<file path="src/rtl/snd_pkg.sv">
// Shared constants and lookup tables for the sound sequencer: mode codes,
// tone codes, tone half-periods and the per-mode note ROM.
package snd_pkg;

    localparam logic [2:0] SND_STOP   = 3'd0;
    localparam logic [2:0] SND_COUNT  = 3'd1;
    localparam logic [2:0] SND_START  = 3'd2;
    localparam logic [2:0] SND_HIT    = 3'd3;
    localparam logic [2:0] SND_MISS   = 3'd4;
    localparam logic [2:0] SND_SCLEAR = 3'd5;
    localparam logic [2:0] SND_GOVER  = 3'd6;
    localparam logic [2:0] SND_GCLEAR = 3'd7;

    localparam logic [3:0] TONE_REST = 4'd0;
    localparam logic [3:0] TONE_C4   = 4'd1;
    localparam logic [3:0] TONE_E4   = 4'd2;
    localparam logic [3:0] TONE_G4   = 4'd3;
    localparam logic [3:0] TONE_C5   = 4'd4;
    localparam logic [3:0] TONE_E5   = 4'd5;
    localparam logic [3:0] TONE_G5   = 4'd6;
    localparam logic [3:0] TONE_C6   = 4'd7;
    localparam logic [3:0] TONE_END  = 4'd15;

    typedef struct packed {
        logic [3:0] tone;
        logic [8:0] dur_ms;
    } note_t;

    typedef enum logic [1:0] {IDLE, TONE, NEXT} seq_state_t;

    // Half-period in clocks; zero means silence (rest, end marker, unused codes).
    function automatic logic [10:0] half_period(input logic [3:0] tone);
        case (tone)
            TONE_C4: return 11'd1911;
            TONE_E4: return 11'd1517;
            TONE_G4: return 11'd1276;
            TONE_C5: return 11'd956;
            TONE_E5: return 11'd758;
            TONE_G5: return 11'd638;
            TONE_C6: return 11'd478;
            default: return 11'd0;
        endcase
    endfunction

    function automatic note_t mk_note(input logic [3:0] tone, input logic [8:0] dur_ms);
        note_t n;
        n.tone   = tone;
        n.dur_ms = dur_ms;
        return n;
    endfunction

    // Any index past the last note of a sequence reads as the end marker.
    function automatic note_t note_rom(input logic [2:0] mode, input logic [2:0] idx);
        note_t n;
        n = mk_note(TONE_END, 9'd0);
        case (mode)
            SND_COUNT: if (idx == 3'd0) n = mk_note(TONE_C5, 9'd100);
            SND_START: if (idx == 3'd0) n = mk_note(TONE_C6, 9'd300);
            SND_HIT: begin
                if (idx == 3'd0) n = mk_note(TONE_E5, 9'd50);
                if (idx == 3'd1) n = mk_note(TONE_G5, 9'd50);
            end
            SND_MISS: begin
                if (idx == 3'd0) n = mk_note(TONE_G4, 9'd80);
                if (idx == 3'd1) n = mk_note(TONE_C4, 9'd120);
            end
            SND_SCLEAR: begin
                if (idx == 3'd0) n = mk_note(TONE_C5, 9'd100);
                if (idx == 3'd1) n = mk_note(TONE_E5, 9'd100);
                if (idx == 3'd2) n = mk_note(TONE_G5, 9'd100);
                if (idx == 3'd3) n = mk_note(TONE_C6, 9'd200);
            end
            SND_GOVER: begin
                if (idx == 3'd0) n = mk_note(TONE_G4, 9'd150);
                if (idx == 3'd1) n = mk_note(TONE_REST, 9'd50);
                if (idx == 3'd2) n = mk_note(TONE_E4, 9'd150);
                if (idx == 3'd3) n = mk_note(TONE_C4, 9'd300);
            end
            SND_GCLEAR: begin
                if (idx == 3'd0) n = mk_note(TONE_C5, 9'd100);
                if (idx == 3'd1) n = mk_note(TONE_E5, 9'd100);
                if (idx == 3'd2) n = mk_note(TONE_G5, 9'd100);
                if (idx == 3'd3) n = mk_note(TONE_C6, 9'd100);
                if (idx == 3'd4) n = mk_note(TONE_REST, 9'd50);
                if (idx == 3'd5) n = mk_note(TONE_C6, 9'd300);
            end
            default: n = mk_note(TONE_END, 9'd0);
        endcase
        return n;
    endfunction

endpackage

</file>
<file path="src/rtl/tone_gen.sv">
// Square-wave generator: toggles every half_period clocks after a load;
// a zero half-period holds the output low.
module tone_gen (
    input  logic        clk_1mhz,
    input  logic        rst_n,
    input  logic [10:0] half_period,
    input  logic        load,
    output logic        square
);

    logic [10:0] cnt_q;

    always_ff @(posedge clk_1mhz or negedge rst_n) begin
        if (!rst_n) begin
            cnt_q  <= '0;
            square <= 1'b0;
        end else if (load || half_period == 11'd0) begin
            cnt_q  <= '0;
            square <= 1'b0;
        end else if (cnt_q == half_period - 11'd1) begin
            cnt_q  <= '0;
            square <= ~square;
        end else begin
            cnt_q <= cnt_q + 11'd1;
        end
    end

endmodule

</file>
<file path="src/rtl/snd_seq.sv">
// Piezo sound sequencer: plays the note list of the requested mode, timing
// each note in milliseconds from a clock prescaler.
module snd_seq
    import snd_pkg::*;
#(
    parameter int CLK_HZ = 1000000
) (
    input  logic       clk_1mhz,
    input  logic       rst_n,
    input  logic [2:0] snd_mode,
    input  logic       trig,
    output logic       playing,
    output logic       piezo_out
);

    localparam int         MS_DIV    = CLK_HZ / 1000;
    localparam logic [9:0] PRESC_MAX = 10'(MS_DIV - 1);

    seq_state_t  state_q, state_d;
    logic [2:0]  mode_q, mode_d;
    logic [2:0]  idx_q, idx_d;
    logic [9:0]  presc_q;
    logic [8:0]  ms_q;
    logic        start, abort, load, expire, last, active;
    note_t       cur;
    logic [10:0] hp;

    assign cur     = note_rom(mode_q, idx_q);
    assign start   = trig && (snd_mode != SND_STOP);
    assign abort   = trig && (snd_mode == SND_STOP);
    assign expire  = (state_q == TONE) && (ms_q == cur.dur_ms);
    assign last    = (cur.tone == TONE_END);
    assign active  = (state_q != IDLE);
    assign playing = rst_n & (active | start);
    assign hp      = (state_q == TONE) ? half_period(cur.tone) : 11'd0;

    // A trigger outranks everything else, including a note expiring this cycle.
    always_comb begin
        state_d = state_q;
        mode_d  = mode_q;
        idx_d   = idx_q;
        load    = 1'b0;
        if (start) begin
            state_d = TONE;
            mode_d  = snd_mode;
            idx_d   = 3'd0;
            load    = 1'b1;
        end else if (abort) begin
            state_d = IDLE;
            mode_d  = SND_STOP;
            idx_d   = 3'd0;
            load    = 1'b1;
        end else begin
            case (state_q)
                IDLE: ;
                TONE: begin
                    if (expire) begin
                        state_d = NEXT;
                        idx_d   = idx_q + 3'd1;
                    end
                end
                NEXT: begin
                    if (last) begin
                        state_d = IDLE;
                        mode_d  = SND_STOP;
                        idx_d   = 3'd0;
                    end else begin
                        state_d = TONE;
                        load    = 1'b1;
                    end
                end
                default: state_d = IDLE;
            endcase
        end
    end

    always_ff @(posedge clk_1mhz or negedge rst_n) begin
        if (!rst_n) begin
            state_q <= IDLE;
            mode_q  <= SND_STOP;
            idx_q   <= '0;
            presc_q <= '0;
            ms_q    <= '0;
        end else begin
            state_q <= state_d;
            mode_q  <= mode_d;
            idx_q   <= idx_d;
            if (load || state_q != TONE) begin
                presc_q <= '0;
                ms_q    <= '0;
            end else if (presc_q == PRESC_MAX) begin
                presc_q <= '0;
                ms_q    <= ms_q + 9'd1;
            end else begin
                presc_q <= presc_q + 10'd1;
            end
        end
    end

    tone_gen u_tone_gen (
        .clk_1mhz    (clk_1mhz),
        .rst_n       (rst_n),
        .half_period (hp),
        .load        (load),
        .square      (piezo_out)
    );

endmodule

</file>
<file path="config.mk">
export PLATFORM = ihp-sg13g2
export DESIGN_NAME = snd_seq
export DESIGN_NICKNAME = d
export VERILOG_FILES = /design/src/rtl/snd_pkg.sv /design/src/rtl/tone_gen.sv /design/src/rtl/snd_seq.sv
export SDC_FILE = /design/constraint.sdc
export NUM_CORES = 1
export LEC_CHECK = 0
export BUFFER_PORTS_ARGS = -buffer_cell sg13g2_buf_4
export CORE_MARGIN = 20
export CORE_UTILIZATION = 29
export CTS_BUF_LIST = sg13g2_buf_8
export CTS_CLUSTER_SIZE = 8
export DETAILED_ROUTE_END_ITERATION = 6
export PLACE_DENSITY = 0.49
export SYNTH_ARGS = -nofsm -noshare
export SYNTH_HDL_FRONTEND = slang
export SYNTH_SLANG_ARGS = --single-unit
</file>
<file path="constraint.sdc">
create_clock -name clk_1mhz -period 2 [get_ports clk_1mhz]
set_clock_uncertainty 0.2 [all_clocks]
set_input_delay 0.4 -clock clk_1mhz [delete_from_list [all_inputs] [get_ports clk_1mhz]]
set_output_delay 0.4 -clock clk_1mhz [all_outputs]
set_load 0.02 [all_outputs]
</file>
==> impl_metrics.tcl <==
set metrics [dict create \
    synth.distinct_cells 33 \
    synth_top_cells_by_area "sg13g2_dfrbpq_1 (36%), sg13g2_nor2_1 (5.1%), sg13g2_o21ai_1 (4.9%)" \
    net_count_after_synthesis 390 \
    slew_viol_final 0 \
    largest_net_degree_at_the_start_of_global_routing 9 \
    crit_chain "buf_8 > nand2b_1 > and2_1 > o21ai_1 > a21oi_2 > and3_1 > nor4_2 > nand4_1 > buf_1 > xnor2_1 > and2_1" \
    numCtsBuffers 9 \
    worstHoldPathCells 1 \
    ys_ff_latch 39 \
    final-hold-violation-count 0 \
    power.leakage_nw 744 \
    slew_at_the_pin_closest_to_its_max_slew_limit_ns 0.272 \
    reg2reg_slack_ns 0.08 \
    layout-drive-gt1-share 0.171 \
    fin_crit_sh 0.961 \
    crit-reg2reg-capture "u_tone_gen.square$_DFFE_PN0P_" \
    grt_setup_unrepaired "yes" \
    number_of_max_cap_violations 0 \
    fin_setup_tns_ns 0 \
    clkSlewWorstSetupHoldPaths_ns 0.03 \
    intPower_mw 1.65 \
    syn-mean-instance-area_um2 13.9 \
    required_ns 1.86 \
    drc 0 \
    outcome "completed" \
    synth_largest_type_area_fraction 0.357 \
    number_of_placed_cells_counting_well_taps 447 \
    netlist_instances 384 \
    gpl.final_weighted_congestion 0.469 \
    holdBufCountCts 0 \
    synthFlopType "sg13g2_dfrbpq_1" \
    power.switching_fraction 0.228 \
    hold_ws_ns 0.104 \
    post-synth-top-area-cell "sg13g2_dfrbpq_1" \
    fin_ws_ns 0.0771 \
    total_switching_power_uw 489 \
    share_seq_of_total_power 0.521 \
    drt.antenna.violating_nets 0 \
    floorplan.die_area_um2 30900 \
    via_total_after_detailed_routing 2933 \
    syn_area_um2 5360 \
    syn2layout_area_growth_pct 20.1 \
    fin_crit_period_ns 1.92 \
    buffer_ports.inserted 7 \
    grt_pass1_vias 2978 \
    antenna_found_initial 0 \
    holdPathEnd "presc_q[0]$_DFF_PN0_" \
    class_of_the_tightest_hold_or_removal_check "flip-flop to flip-flop" \
    hold_start "presc_q[0]$_DFF_PN0_" \
    tritoncts "done" \
    worstPathMaxFanout 8 \
    placementRows 35 \
    effective_utilization_at_floorplan 0.299 \
    post_drt_via_cell_ratio 6.20 \
    yosysSeqAreaShare 0.357 \
    critical_path_arrival_ns 1.78 \
    insertedDiodeCount 0 \
    design.final.nets 480 \
    ioPinCount 8 \
    layoutNonFillerInstCount 473 \
    clock_power_share 0.255 \
    placement.setup.worst_slack_ns -0.0908 \
    report.final.setup_viol 0 \
    first_iter_violations 144 \
    clkLatencyLatePin_ns 0.17 \
    critical_path.startpoint_type "flip-flop" \
    die_height_um 176 \
    power-per-cell-area_nw_per_um2 333 \
    grt_first_pass_wirelength_mm 18.0 \
    clock_tree.root_cell "sg13g2_buf_8" \
    path_common_cell "sg13g2_and2_1" \
    timing.fmax_ghz 0.520 \
    critical_path_class "flip-flop to flip-flop" \
    irDropWorstVdd_uv 9080 \
    relSlewSlack 0.892 \
    clock_tree.buffer_depth 2 \
    max_stage_delay_ns 0.24 \
    critPathCaptureType "flip-flop" \
    globalRouteTotalUtil 0.0504 \
    wirelength_mm 11.3 \
    wl_per_cell_um 24.0 \
    well_tap_count 0 \
    first_pass_iters 4 \
    synth.yosys.warnings 1 \
    core_region_area_um2 17900 \
    critical-path-slowest-cell "sg13g2_o21ai_1" \
    power_frac_comb 0.224 \
    worstRegToRegCells 11 \
    grt-ovfl-total 0 \
    floorplan.die.width_um 176 \
    post-dp-hpwl_mm 8.71 \
    crit-reg2reg-launch "mode_q[0]$_DFFE_PN0P_" \
    numClockSinks 39 \
    cts_max_level 3 \
    number_of_max_fanout_violations_in_the_final_report 0 \
]
==> power by group through the flow <==
stage,clock network [mW],logic [mW],registers (mW)
floorplan,0,0.289,1.11
global placement,0,0.419,1.12
detailed placement,0,0.419,1.12
CTS,0.566,0.424,1.11
global route,0.598,0.524,1.12
finish,0.546,0.480,1.12
==> critical path, delay by kind of cell (launching register included) <==
kind / cells / cell delay, ns
xor gates and xnor gates: 1 / 0.09
AOI/OAI and AO/OA: 2 / 0.39
DFF: 1 / 0.22
and+or+nand+nor: 6 / 0.70
buffers and inverters: 2 / 0.21
==> worst max path at each step <==
stage | slack (ns) | cells after the start | endpoint | from
after floorplan | 0.18 | 11 | u_tone_gen.cnt_q[7]$_DFF_PN0_ | mode_q[2]$_DFFE_PN0P_
after global placement | -0.07 | 11 | idx_q[2]$_DFFE_PN0P_ | idx_q[1]$_DFFE_PN0P_
after detailed placement | -0.09 | 11 | idx_q[2]$_DFFE_PN0P_ | mode_q[0]$_DFFE_PN0P_
after CTS | 0.002 | 12 | idx_q[2]$_DFFE_PN0P_ | mode_q[1]$_DFFE_PN0P_
after global routing | -0.04 | 11 | u_tone_gen.square$_DFFE_PN0P_ | idx_q[2]$_DFFE_PN0P_
final | 0.08 | 11 | u_tone_gen.square$_DFFE_PN0P_ | mode_q[0]$_DFFE_PN0P_
==> metal layers <==
layer,wire (um),GRT usage,up-vias
Metal1,-,-,1536
Metal2,5920,0.127,1311
Metal3,4880,0.0804,86
Metal4,538,0,0
Metal5,0,0,-
==> cells in the mapped netlist, types with 3 or more instances <==
| cell type | number |
|---|---|
| sg13g2_dfrbpq_1 | 39 |
| sg13g2_nor2_1 | 38 |
| sg13g2_o21ai_1 | 29 |
| sg13g2_nand2_1 | 22 |
| sg13g2_inv_1 | 21 |
| sg13g2_a21oi_1 | 20 |
| sg13g2_xnor2_1 | 18 |
| sg13g2_xor2_1 | 17 |
| sg13g2_and2_1 | 15 |
| sg13g2_nand3_1 | 15 |
| sg13g2_nor2b_1 | 15 |
| sg13g2_a22oi_1 | 14 |
| sg13g2_buf_1 | 11 |
| sg13g2_nand2b_1 | 11 |
| sg13g2_nor2_2 | 11 |
| sg13g2_nor3_1 | 11 |
| sg13g2_a221oi_1 | 10 |
| sg13g2_or2_1 | 10 |
| sg13g2_a21o_1 | 8 |
| sg13g2_nand4_1 | 8 |
| sg13g2_and3_1 | 5 |
| sg13g2_and4_1 | 5 |
| sg13g2_buf_2 | 5 |
| sg13g2_nor2b_2 | 5 |
| sg13g2_nand3b_1 | 4 |
| sg13g2_nor4_1 | 4 |
| sg13g2_and3_2 | 3 |
| sg13g2_buf_8 | 3 |
==> logic make-up after synthesis <==
family,after synthesis,synth area share
compound gates,81,0.157
xor+xnor,35,0.0949
buf+inv,40,0.0579
flops,39,0.357
mux,1,0.00339
simple gates,188,0.330
==> cell type report <==
class / instances / area, um2
Clock inverter: 1 / 5.44
Clock buffer: 9 / 212
Fill cell: 1195 / 11500
Sequential cell: 39 / 1920
Multi-Input combinational cell: 305 / 3180
Timing Repair Buffer: 98 / 1000
Inverter: 21 / 116
==> registers in the layout (all words and copies together), names as in the netlist <==
signal	cells
mode_q	3
ms_q	9
u_tone_gen.square	1
idx_q	3
presc_q	10
u_tone_gen.cnt_q	11
state_q	2
==> cell usage in the layout, fill, tap and decap left out, drive strengths merged <==
cell,instances
nor2b,20
xor2,17
a21o,8
and3,8
nand3b,4
dfrbpq,39
and4,5
mux2,1
a21oi,20
and2,15
nor2,49
buf,107
inv,22
nor4,6
a221oi,10
xnor2,18
or4,1
o21ai,29
nor3,11
nand2,24
or2,10
nand2b,11
or3,1
a22oi,14
nand3,15
nand4,8
==> metrics by stage <==
stage                     total power [mW]   util  area (um2)
after floorplan                       1.40      -        5360
after global placement                1.54  0.329        5890
after detailed placement              1.54  0.329        5890
after CTS                             2.10  0.341        6110
after global routing                  2.24  0.359        6430
final                                 2.14  0.359        6430
==> repair_timing <==
item	in CTS	in global routing
setup buffers	0	16
pin swaps	3	23
gates resized for setup	6	41
gates cloned	0	0
endpoints found under the setup margin	14	17
Note: power is estimated with default switching activity, not from simulation.
